==> src/rtl/multimode_fifo.sv <==
// Synchronous FIFO with a compile-time read mode (FWFT or registered read), programmable
// almost-full/almost-empty thresholds, an occupancy output and sticky overflow/underflow flags.
module multimode_fifo #(
    parameter int unsigned ADDR_WIDTH      = 4,
    parameter int unsigned DATA_WIDTH      = 32,
    parameter int unsigned FWFT            = 1,
    parameter int unsigned RESET_AF_THRESH = (2**ADDR_WIDTH) / 4,
    parameter int unsigned RESET_AE_THRESH = 1
) (
    input  logic                  clk,
    input  logic                  rst,
    input  logic                  clear,
    input  logic                  push,
    input  logic [DATA_WIDTH-1:0] wr_data,
    input  logic                  pop,
    output logic [DATA_WIDTH-1:0] rd_data,
    output logic                  rd_valid,
    input  logic [ADDR_WIDTH:0]   almost_full_thresh,
    input  logic [ADDR_WIDTH:0]   almost_empty_thresh,
    output logic                  empty,
    output logic                  full,
    output logic                  almost_empty,
    output logic                  almost_full,
    output logic [ADDR_WIDTH:0]   level,
    output logic                  overflow,
    output logic                  underflow
);

    localparam int unsigned DEPTH = 1 << ADDR_WIDTH;
    localparam int unsigned LVL_W = ADDR_WIDTH + 1;

    // The threshold tie-off defaults must fit the 0..DEPTH level range.
    if (RESET_AF_THRESH > DEPTH || RESET_AE_THRESH > DEPTH || FWFT > 1) begin : g_param_check
        $error("multimode_fifo: illegal parameter combination");
    end

    logic [DATA_WIDTH-1:0] r_mem [DEPTH];
    logic [ADDR_WIDTH-1:0] r_wr_ptr;
    logic [ADDR_WIDTH-1:0] r_rd_ptr;
    logic [LVL_W-1:0]      r_level;
    logic [LVL_W-1:0]      w_level_nxt;
    logic                  r_empty;
    logic                  r_full;
    logic                  r_almost_empty;
    logic                  r_almost_full;
    logic                  r_overflow;
    logic                  r_underflow;
    logic                  w_push_ok;
    logic                  w_pop_ok;

    // Accept rules: a pop frees the slot a same-cycle push on a full FIFO needs.
    always_comb begin
        w_pop_ok    = pop && !r_empty;
        w_push_ok   = push && (!r_full || w_pop_ok);
        w_level_nxt = r_level;
        case ({w_push_ok, w_pop_ok})
            2'b10:   w_level_nxt = r_level + LVL_W'(1);
            2'b01:   w_level_nxt = r_level - LVL_W'(1);
            default: w_level_nxt = r_level;
        endcase
    end

    always_ff @(posedge clk or posedge rst) begin
        if (rst) begin
            r_wr_ptr       <= '0;
            r_rd_ptr       <= '0;
            r_level        <= '0;
            r_empty        <= 1'b1;
            r_full         <= 1'b0;
            r_almost_empty <= 1'b1;
            r_almost_full  <= 1'b0;
            r_overflow     <= 1'b0;
            r_underflow    <= 1'b0;
        end else if (clear) begin
            r_wr_ptr       <= '0;
            r_rd_ptr       <= '0;
            r_level        <= '0;
            r_empty        <= 1'b1;
            r_full         <= 1'b0;
            r_almost_empty <= 1'b1;
            r_almost_full  <= 1'b0;
            r_overflow     <= 1'b0;
            r_underflow    <= 1'b0;
        end else begin
            if (w_push_ok) begin
                r_wr_ptr <= r_wr_ptr + ADDR_WIDTH'(1);
            end
            if (w_pop_ok) begin
                r_rd_ptr <= r_rd_ptr + ADDR_WIDTH'(1);
            end
            r_level        <= w_level_nxt;
            r_empty        <= (w_level_nxt == '0);
            r_full         <= (w_level_nxt == LVL_W'(DEPTH));
            r_almost_full  <= (w_level_nxt >= almost_full_thresh);
            r_almost_empty <= (w_level_nxt <= almost_empty_thresh);
            r_overflow     <= r_overflow  || (push && !w_push_ok);
            r_underflow    <= r_underflow || (pop && !w_pop_ok);
        end
    end

    // Storage is deliberately not reset; an edge that coincides with rst writes nothing.
    always_ff @(posedge clk) begin
        if (w_push_ok && !clear && !rst) begin
            r_mem[r_wr_ptr] <= wr_data;
        end
    end

    if (FWFT != 0) begin : g_fwft
        // Head word is shown directly; zero while empty so reset/clear present rd_data = 0.
        assign rd_data  = r_empty ? '0 : r_mem[r_rd_ptr];
        assign rd_valid = !r_empty;
    end else begin : g_std
        logic [DATA_WIDTH-1:0] r_rd_data;
        logic                  r_rd_valid;

        always_ff @(posedge clk or posedge rst) begin
            if (rst) begin
                r_rd_data  <= '0;
                r_rd_valid <= 1'b0;
            end else if (clear) begin
                r_rd_data  <= '0;
                r_rd_valid <= 1'b0;
            end else if (w_pop_ok) begin
                r_rd_data  <= r_mem[r_rd_ptr];
                r_rd_valid <= 1'b1;
            end else begin
                r_rd_valid <= 1'b0;
            end
        end

        assign rd_data  = r_rd_data;
        assign rd_valid = r_rd_valid;
    end

    assign empty        = r_empty;
    assign full         = r_full;
    assign almost_empty = r_almost_empty;
    assign almost_full  = r_almost_full;
    assign level        = r_level;
    assign overflow     = r_overflow;
    assign underflow    = r_underflow;

endmodule

==> config.mk <==
export PLATFORM = ihp-sg13g2
export DESIGN_NAME = multimode_fifo
export DESIGN_NICKNAME = d
export VERILOG_FILES = /design/src/rtl/multimode_fifo.sv
export SDC_FILE = /design/constraint.sdc
export NUM_CORES = 1
export LEC_CHECK = 0
export BUFFER_PORTS_ARGS = -buffer_cell sg13g2_buf_4
export CAP_MARGIN = 20
export CORE_MARGIN = 20
export CORE_UTILIZATION = 50
export DETAILED_ROUTE_END_ITERATION = 8
export PLACE_DENSITY_LB_ADDON = 0.12
export SLEW_MARGIN = 5
export SYNTH_ARGS = -nofsm -noshare
export SYNTH_HDL_FRONTEND = slang
export SYNTH_SLANG_ARGS = --single-unit
==> constraint.sdc <==
create_clock -name clk -period 2 [get_ports clk]
set_input_delay 0.3 -clock clk [delete_from_list [all_inputs] [get_ports clk]]
set_output_delay 0.3 -clock clk [all_outputs]
set_load 0.03 [all_outputs]
## Word-level counts from Yosys, hierarchy flattened

Memories as Yosys holds them, arrays and structs flattened.
Cells that the tools add are included.

| storage, ports and cells | value |
|---|---|
| memories kept | 1 |
| register bits | 19 |
| memory bits (writable) | 512 |

Memory list:

| name | depth | bits a word | rd ports | clocked after Yosys merged registers in | write ports | RTL line | source |
|---|---|---|---|---|---|---|---|
| r_mem | 16 | 32 | 1 | 0 | 1 | 37 | `logic [DATA_WIDTH-1:0] r_mem [DEPTH];` |

| operators by class | value |
|---|---|
| reduce and logical (&&, ||, !) cells | 18 |
| magnitude comparators | 2 |
| eq/ne operators | 3 |
| mux-type cells | 15 |
| add/sub/neg operators | 4 |

Operators with widths:

| cell | number |
|---|---|
| two-way mux 32 bit | 1 |
| two-way mux 4 bit | 4 |
| case mux 5 bit (2 select lines) | 1 |
| adder 4 x 1 -> 4 bit, second input constant | 2 |
| two-way mux 1 bit | 8 |
| logical AND 1 bit | 6 |
| zero test 1 bit | 6 |
| adder 5 x 1 -> 5 bit, second input constant | 1 |
| equality test 5 bit, second input constant | 1 |
| greater-or-equal comparator 5 bit | 1 |
| less-or-equal comparator 5 bit | 1 |
| zero test 5 bit | 1 |
| two-way mux 5 bit | 1 |
| subtractor 5 x 1 -> 5 bit, second input constant | 1 |
| nonzero test 2 bit | 2 |
| logical OR 1 bit | 3 |
| equality test 2 x 1 -> 1 bit, second input constant | 1 |
| equality test 2 bit, second input constant | 1 |

## Depth between registers and ports, before layout

Gate-level depths: netlist (run 1).

| depth | value |
|---|---|
| depth after elaboration | 8 |
| depth in mapped cells | 12 |

## Least setup slack after synthesis (run 1)

No wires, ideal clock.

| timing path | value |
|---|---|
| path kind | reg-to-output |
| from | register r_rd_ptr[2] |
| to | output port rd_data[10] |
| cell stages (with the launch flop) | 7 |
| setup slack | 407 ps |
| arrival time | 1293 ps |
| path through | dfrbpq_1 > buf_1 > buf_2 > buf_1 > mux4_1 > mux4_1 > and2_1 |

| between the ends | value |
|---|---|
| longest elaborated chain between the ends | 2 |

Ends and longest elaborated chain:

| item | RTL line | source |
|---|---|---|
| from (decl) | 39 | `logic [ADDR_WIDTH-1:0] r_rd_ptr;` |
| from (signal assigned) | 89 | `r_rd_ptr <= r_rd_ptr + ADDR_WIDTH'(1);` |
| memory read (16 x 32 bit) | n/a |  |
| two-way mux 32 bit | 110 | `assign rd_data = r_empty ? '0 : r_mem[r_rd_ptr];` |
| to (decl) | 16 | `output logic [DATA_WIDTH-1:0] rd_data,` |

No other way between the ends.

## Worst setup path in the final report (run 1)

| timing path | value |
|---|---|
| from | register r_rd_ptr[2] |
| to | output port rd_data[17] |

The elaborated chain is that of the path after synthesis.

==> summary.txt, run 1 <==
Cells and area
  – Most frequent cells in the layout: 543 x mux2_1, 529 x dfrbpq_1, 512 x tiehi, 131 x buf_1, 130 x buf_4
  – Area Growth Syn to Fin: 20.8%
  – Register area: 0.0260 mm^2
  – FILL cells: 4170
  – Commonest non-fill, non-tap cell in the layout: mux2_1
  – Diodes inserted: 0
  – Finished Cell Area: 0.0552 mm^2
  – Multi-input gate area: 0.0172 mm^2
  – Nets: 2456
  – Share of layout cells above drive strength 1: 13.6%

Logic synthesis
  – Compound-cell area share of the yosys netlist: 2.49%
  – Yosys cell types: 33
  – Simple-gate area share of the yosys netlist: 2.70%
  – Post-synthesis xor/xnor area fraction: 0.381%
  – Multiplexer area fraction after synthesis: 31.9%
  – Syn Area/Cell: 27.4 um^2
  – Ys Warns: 1
  – Register area share after synthesis: 56.9%
  – Netlist Area Pre-Place: 0.0457 mm^2
  – #FFs+latches synth: 531
  – Mapped Cells: 1666
  – Largest family of logic cells by synthesized area: multiplexers

Global route
  – Total global-route track usage: 9.29%
  – GRT Residual Overflow: 0
  – Vias in the first global route: 16000
  – Largest net degree at the start of global routing: 17
  – Initial antenna violation count: 0
  – First-pass GRT wire length: 124 mm

CTS
  – CTS root buf: buf_16
  – CTS buffer count: 84
  – CTS max path bufs: 3
  – H-Tree Depth: 4
  – Clock-pin slew on the worst setup and hold paths: 0.03 ns
  – Clk Latency, worst-skew pair: 0.34 ns
  – Sink Count: 531
  – CTS tree: done

Place
  – Placer Congestion: 0.491
  – Placed Area: 0.0504 mm^2
  – IO Port Bufs: 90
  – Pre-CTS setup slack: 0.175 ns
  – Hpwl dp: 61.3 mm

Timing
  – Max-fanout violation count: 1
  – Worst-Margin Slew: 0.393 ns
  – Worst setup margin: 0.106 ns
  – Setup Viol. Count Final: 0
  – FMAX: 528 MHz
  – Total negative slack: 0 ns
  – Slew HR: 84.3%
  – Max Slew Vio Count: 0
  – Fin crit share: 94.7%
  – Hold Slack: 0.134 ns
  – Clock skew: 0.00971 ns
  – Fin crit period: 1.89 ns
  – Endpoints failing hold: 0

Min path
  – Hold Crit Depth: 2
  – Worst hold path type: primary input to register

Critical path
  – CP delay by family, top: buffers and inverters
  – Worst reg2reg path depth: 9
  – Worst Path Required: 1.70 ns
  – Critical path depth in cells: 6
  – Max incr delay on CP: 0.25 ns
  – Slowest CP cell: nor3_1
  – Crit Path Class: register to output pin
  – CP bufs+invs: 3
  – CP Launch Type: register
  – Arrival time at the worst endpoint: 1.59 ns
  – CP Max Fanout: 8
  – Cell Chain, Critical Path: buf_8 -> buf_2 -> mux4_1 -> a221oi_1 -> nor3_1 -> buf_4
  – CP Capture Type: output pin

Floorplanning
  – Ports: 91
  – Core Area: 0.0902 mm^2
  – Row count: 79
  – Die Ht: 342 um
  – Starting density of the core: 50.7%
  – Tapcell Cnt: 0
  – Die width: 342 um
  – Die area: 0.117 mm^2

Power
  – PwrDens: 512 mW/mm^2
  – Leakage: 2.61 uW
  – VDD IR max: 11600 uV
  – Power Total: 28200 uW

Route
  – Wire length per cell: 34.3 um
  – WL final: 83.0 mm
  – Drt first pass iters: 5
  – DRT iter0 DRCs: 580
  – Metal4 WL: 1.17 mm
  – # DRC: 0
  – Post-route ant nets: 0
  – Metal2 WL: 42.9 mm
  – DR vias/cell: 6.01
  – Metal3 WL: 38.8 mm
  – Vias after detailed routing: 14500
  – Highest Signal Layer: Metal5

Outcome
  – Status: finished with violations
  – Failing checks: max-fanout violations

Flow run
  – Max-Cap Viols: 0
-- routing by layer --
layer | track usage [%] | up-vias
Metal4 | 0.109 | 6
Metal5 | 0 | -
Metal1 | - | 7637
Metal2 | 21.8 | 6731
Metal3 | 15.8 | 174
-- Yosys cell counts --
cell type / count / area, um^2
mux2_1: 543 / 9850
buf_4: 27 / 392
tiehi: 1 / 7.26
inv_1: 13 / 70.8
nor2b_1: 22 / 200
or3_1: 1 / 12.7
xor2_1: 6 / 87.1
and4_1: 1 / 14.5
buf_2: 25 / 227
a21o_1: 11 / 140
a21oi_1: 41 / 372
dfrbpq_1: 531 / 26000
nor3_2: 3 / 49.0
nand2b_1: 4 / 36.3
buf_16: 9 / 408
nand4_1: 2 / 21.8
nand2_2: 3 / 32.7
o21ai_1: 26 / 236
buf_1: 108 / 784
xnor2_1: 6 / 87.1
and3_1: 1 / 12.7
a221oi_1: 24 / 348
nor3_1: 20 / 181
nand3_1: 8 / 72.6
nand3b_1: 3 / 38.1
nor2_2: 2 / 21.8
nand2_1: 20 / 145
or2_1: 3 / 27.2
and2_1: 22 / 200
mux4_1: 124 / 4720
buf_8: 29 / 684
a22oi_1: 4 / 43.4
nor2_1: 23 / 167
-- what timing repair did --
item | in CTS | in global routing
resized for setup | 57 | 14
endpoints found under the setup margin | 32 | 24
pin swaps | 1 | 1
setup buffers | 2 | 1
hold buffers | 0 | 0
-- per-stage QoR --
| step | utilization [%] | cells |
|---|---|---|
| CTS | 61.1 | 2420 |
| floorplan | - | 2177 |
| global placement | 55.9 | 2320 |
| detailed placement | 55.9 | 2320 |
| global route | 61.2 | 2421 |
| finish | 61.2 | 2421 |
-- worst paths after layout --
check | startpoint | to | slack, ns
setup / recovery | r_rd_ptr[2]$_DFFE_PP0P_ | rd_data[17] | 0.11
hold / removal | clear | overflow$_DFF_PP0_ | 0.13
setup reg to reg | empty$_DFF_PP1_ | r_mem[1][15]$_DFFE_PP_ | 0.21
hold reg to reg | underflow$_DFF_PP0_ | underflow$_DFF_PP0_ | 0.29
max in group asynchronous | rst | r_wr_ptr[3]$_DFFE_PP0P_ | 1.39
min in group asynchronous | rst | underflow$_DFF_PP0_ | 0.25
-- flip-flops by register name, indices dropped and copies added, names as in the netlist --
signal / flops
r_mem: 512
level: 5
r_rd_ptr: 4
r_wr_ptr: 4
almost_empty: 1
almost_full: 1
empty: 1
full: 1
overflow: 1
underflow: 1
-- final cells by class --
type	count	share of cell area (%)
Timing Repair Buffer	344	6.82
Tie cell	512	6.73
Sequential cell	531	47.1
Inverter	13	0.128
Multi-Input combinational cell	923	31.1
Clock buffer	98	8.05
-- cell families (layout without fill, tap and decap cells) --
family                 Yosys count  in the layout
AO/OA/AOI/OAI                  106            106
XOR/XNOR                        12             12
buffers and inverters          211            455
flip-flops                     531            531
multiplexers                   667            667
other                            1            512
AND/OR/NAND/NOR                138            138
-- report_power, final --
group	switching, uW	internal (uW)	total (uW)
clock network	3340	7100	10400
logic	981	1180	2170
registers	256	15400	15600
total	4580	23700	28200
Note: power is estimated with default switching activity, not from simulation.
==> run 2, diff against run 1 <==
==> constraint.sdc (replaced) <==
create_clock -name clk -period 2 [get_ports clk]
set_input_delay 0.4 -clock clk [delete_from_list [all_inputs] [get_ports clk]]
set_output_delay 0.4 -clock clk [all_outputs]
set_load 0.01 [all_outputs]
==> summary.txt, run 2 (same netlist as run 1, synthesis figures left out) <==
Place
  – Placer Congestion: 0.497 (+1.2%)
  – Hpwl dp: 61.0 mm (-0.56%)
  – IO Port Bufs: 90 (unchanged)
  – Placed Area: 0.0506 mm^2 (+0.27%)

Critical path
  – CP Capture Type: output pin
  – CP Max Fanout: 5 (-3)
  – Crit Path Class: register to output pin
  – Worst reg2reg path depth: 10 (+1)
  – Worst Path Required: 1.60 ns (-0.10 ns)
  – Worst R2R End: r_mem[14][7]$_DFFE_PP_
  – CP Launch Type: register
  – R2R Setup Slk: 0.14 ns (-0.07 ns)
  – Worst reg2reg path startpoint: empty$_DFF_PP1_
  – Arrival time at the worst endpoint: 1.55 ns (-0.04 ns)

Global route
  – Largest net degree at the start of global routing: 17 (unchanged)
  – GRT Residual Overflow: 0 (unchanged)
  – Vias in the first global route: 16300 (+1.9%)
  – Initial antenna violation count: 0 (unchanged)
  – First-pass GRT wire length: 125 mm (+1.1%)
  – Total global-route track usage: 9.33% (+0.048 points)

Timing
  – RSZ-0062 raised after global routing: yes
  – FMAX: 512 MHz (-3.1%)
  – Fin crit share: 97.7% (+3.0 points)
  – Fin crit period: 1.95 ns (+0.0597 ns)
  – Max Slew Vio Count: 0 (unchanged)
  – Slew HR: 84.3% (about the same)
  – Clock skew: 0.0159 ns (+0.00614 ns)
  – Setup Viol. Count Final: 0 (unchanged)
  – Worst-Margin Slew: 0.394 ns (+0.000671 ns)
  – Endpoints failing hold: 0 (unchanged)
  – Max-fanout violation count: 1 (unchanged)

Cells and area
  – Commonest non-fill, non-tap cell in the layout: mux2_1
  – Area Growth Syn to Fin: 22.0%
  – Share of layout cells above drive strength 1: 14.3% (+0.69 points)
  – Nets: 2465 (+0.37%)
  – Top reg by flops: r_mem
  – Diodes inserted: 0 (unchanged)
  – Max reg flops: 512 (unchanged)
  – Most frequent cells in the layout: 543 x mux2_1, 529 x dfrbpq_1, 512 x tiehi, 129 x buf_1, 124 x mux4_1
  – Finished Cell Area: 0.0557 mm^2 (+1.0%)

Route
  – Wire length per cell: 34.3 um (+0.14%)
  – WL final: 83.4 mm (+0.51%)
  – DRT iter0 DRCs: 647 (+12%)
  – Vias after detailed routing: 14600 (+0.52%)
  – Highest Signal Layer: Metal5
  – Post-route ant nets: 0 (unchanged)
  – Drt first pass iters: 5 (unchanged)
  – DR vias/cell: 6.02 (+0.14%)
  – # DRC: 0 (unchanged)
  – Metal4 WL: 1.09 mm (-6.8%)
  – Metal2 WL: 43.3 mm (+0.80%)
  – Metal3 WL: 39.0 mm (+0.34%)

Outcome
  – Failing checks: max-fanout violations
  – Status: finished with violations

CTS
  – Clock-pin slew on the worst setup and hold paths: 0.03 ns (about the same)
  – H-Tree Depth: 4 (unchanged)
  – CTS tree: done
  – Sink Count: 531 (unchanged)
  – CTS root buf: buf_16
  – CTS Hold Buffers Added: 0 (unchanged)
  – CTS buffer count: 84 (unchanged)
  – CTS max path bufs: 3 (unchanged)
  – Clk Latency, worst-skew pair: 0.34 ns (about the same)

Power
  – PwrDens: 505 mW/mm^2 (-1.3%)
  – Leakage: 2.60 uW (-0.42%)
  – VDD IR max: 26800 uV (+130%)
  – Power Total: 28200 uW (-0.30%)

Min path
  – Hold Crit Depth: 2 (unchanged)
  – HP Start: clear
  – Worst hold path endpoint: overflow$_DFF_PP0_
  – Worst hold path type: primary input to register

Floorplanning
  – Ports: 91 (unchanged)
  – Tapcell Cnt: 0 (unchanged)
  – Die area: 0.117 mm^2 (unchanged)
  – Starting density of the core: 50.7% (unchanged)
  – Die width: 342 um (unchanged)
  – Row count: 79 (unchanged)
  – Die Ht: 342 um (unchanged)
  – Core Area: 0.0902 mm^2 (unchanged)

Flow run
  – Max-Cap Viols: 0 (unchanged)
==> run 2: changes by cell type in the layout (fill, tap and decap cells not counted), sizes merged <==
cell and change:
buf +9
==> run 2: area by class of cell <==
class	count	area (um^2)
sequential	531	26000
clock buffer	98	4450
multi-input combinational	923	17200
timing repair buffer	353	4270
inverter	13	76.2
tie	512	3720
fill	4107	34400
==> run 2: timing repair <==
action	in CTS	in global routing
pin swaps	2	14
hold endpoints to repair	0	0
endpoints found under the setup margin	32	39
setup buffers	4	10
resized for setup	51	38
==> run 2: through the flow <==
stage	TNS, ns	setup WS, ns	hold WS (ns)	util, %	cells
after CTS	-0.0287	-0.0204	0.184	61.4	2420
final	0	0.0467	0.227	61.8	2430
after global routing	-1.56	-0.0884	0.144	61.8	2430
after global placement	0	0.143	0.281	56.1	2317
after detailed placement	-0.324	-0.0429	0.291	56.1	2318
after floorplan	0	0.356	0.287	-	2177
==> run 2: how the worst max path moves through the flow <==
stage	startpoint	end	slack, ns	cells past startpoint
floorplan	r_rd_ptr[2]$_DFFE_PP0P_	rd_data[10]	0.36	6
detailed placement	pop	r_mem[14][5]$_DFFE_PP_	-0.04	11
global route	r_rd_ptr[2]$_DFFE_PP0P_	rd_data[20]	-0.09	7
finish	r_rd_ptr[2]$_DFFE_PP0P_	rd_data[14]	0.05	7
global placement	pop	r_mem[8][16]$_DFFE_PP_	0.14	10
CTS	r_rd_ptr[2]$_DFFE_PP0P_	rd_data[14]	-0.02	7
==> run 2: critical path: stages (launching register included) <==
cell      delay [ns]
dfrbpq_2        0.25
buf_8           0.12
buf_2           0.10
buf_8           0.08
mux4_1          0.22
a221oi_1        0.21
nor3_2          0.11
buf_4           0.10
==> run 2: power by group <==
part,internal [uW],switching [uW]
registers,15400,261
clock network,7100,3340
logic,1190,881
==> run 2: per-layer routing <==
layer	up-vias	global-route usage, %
Metal2	6831	22.0
Metal4	3	0.0941
Metal5	-	0
Metal1	7639	-
Metal3	150	15.9
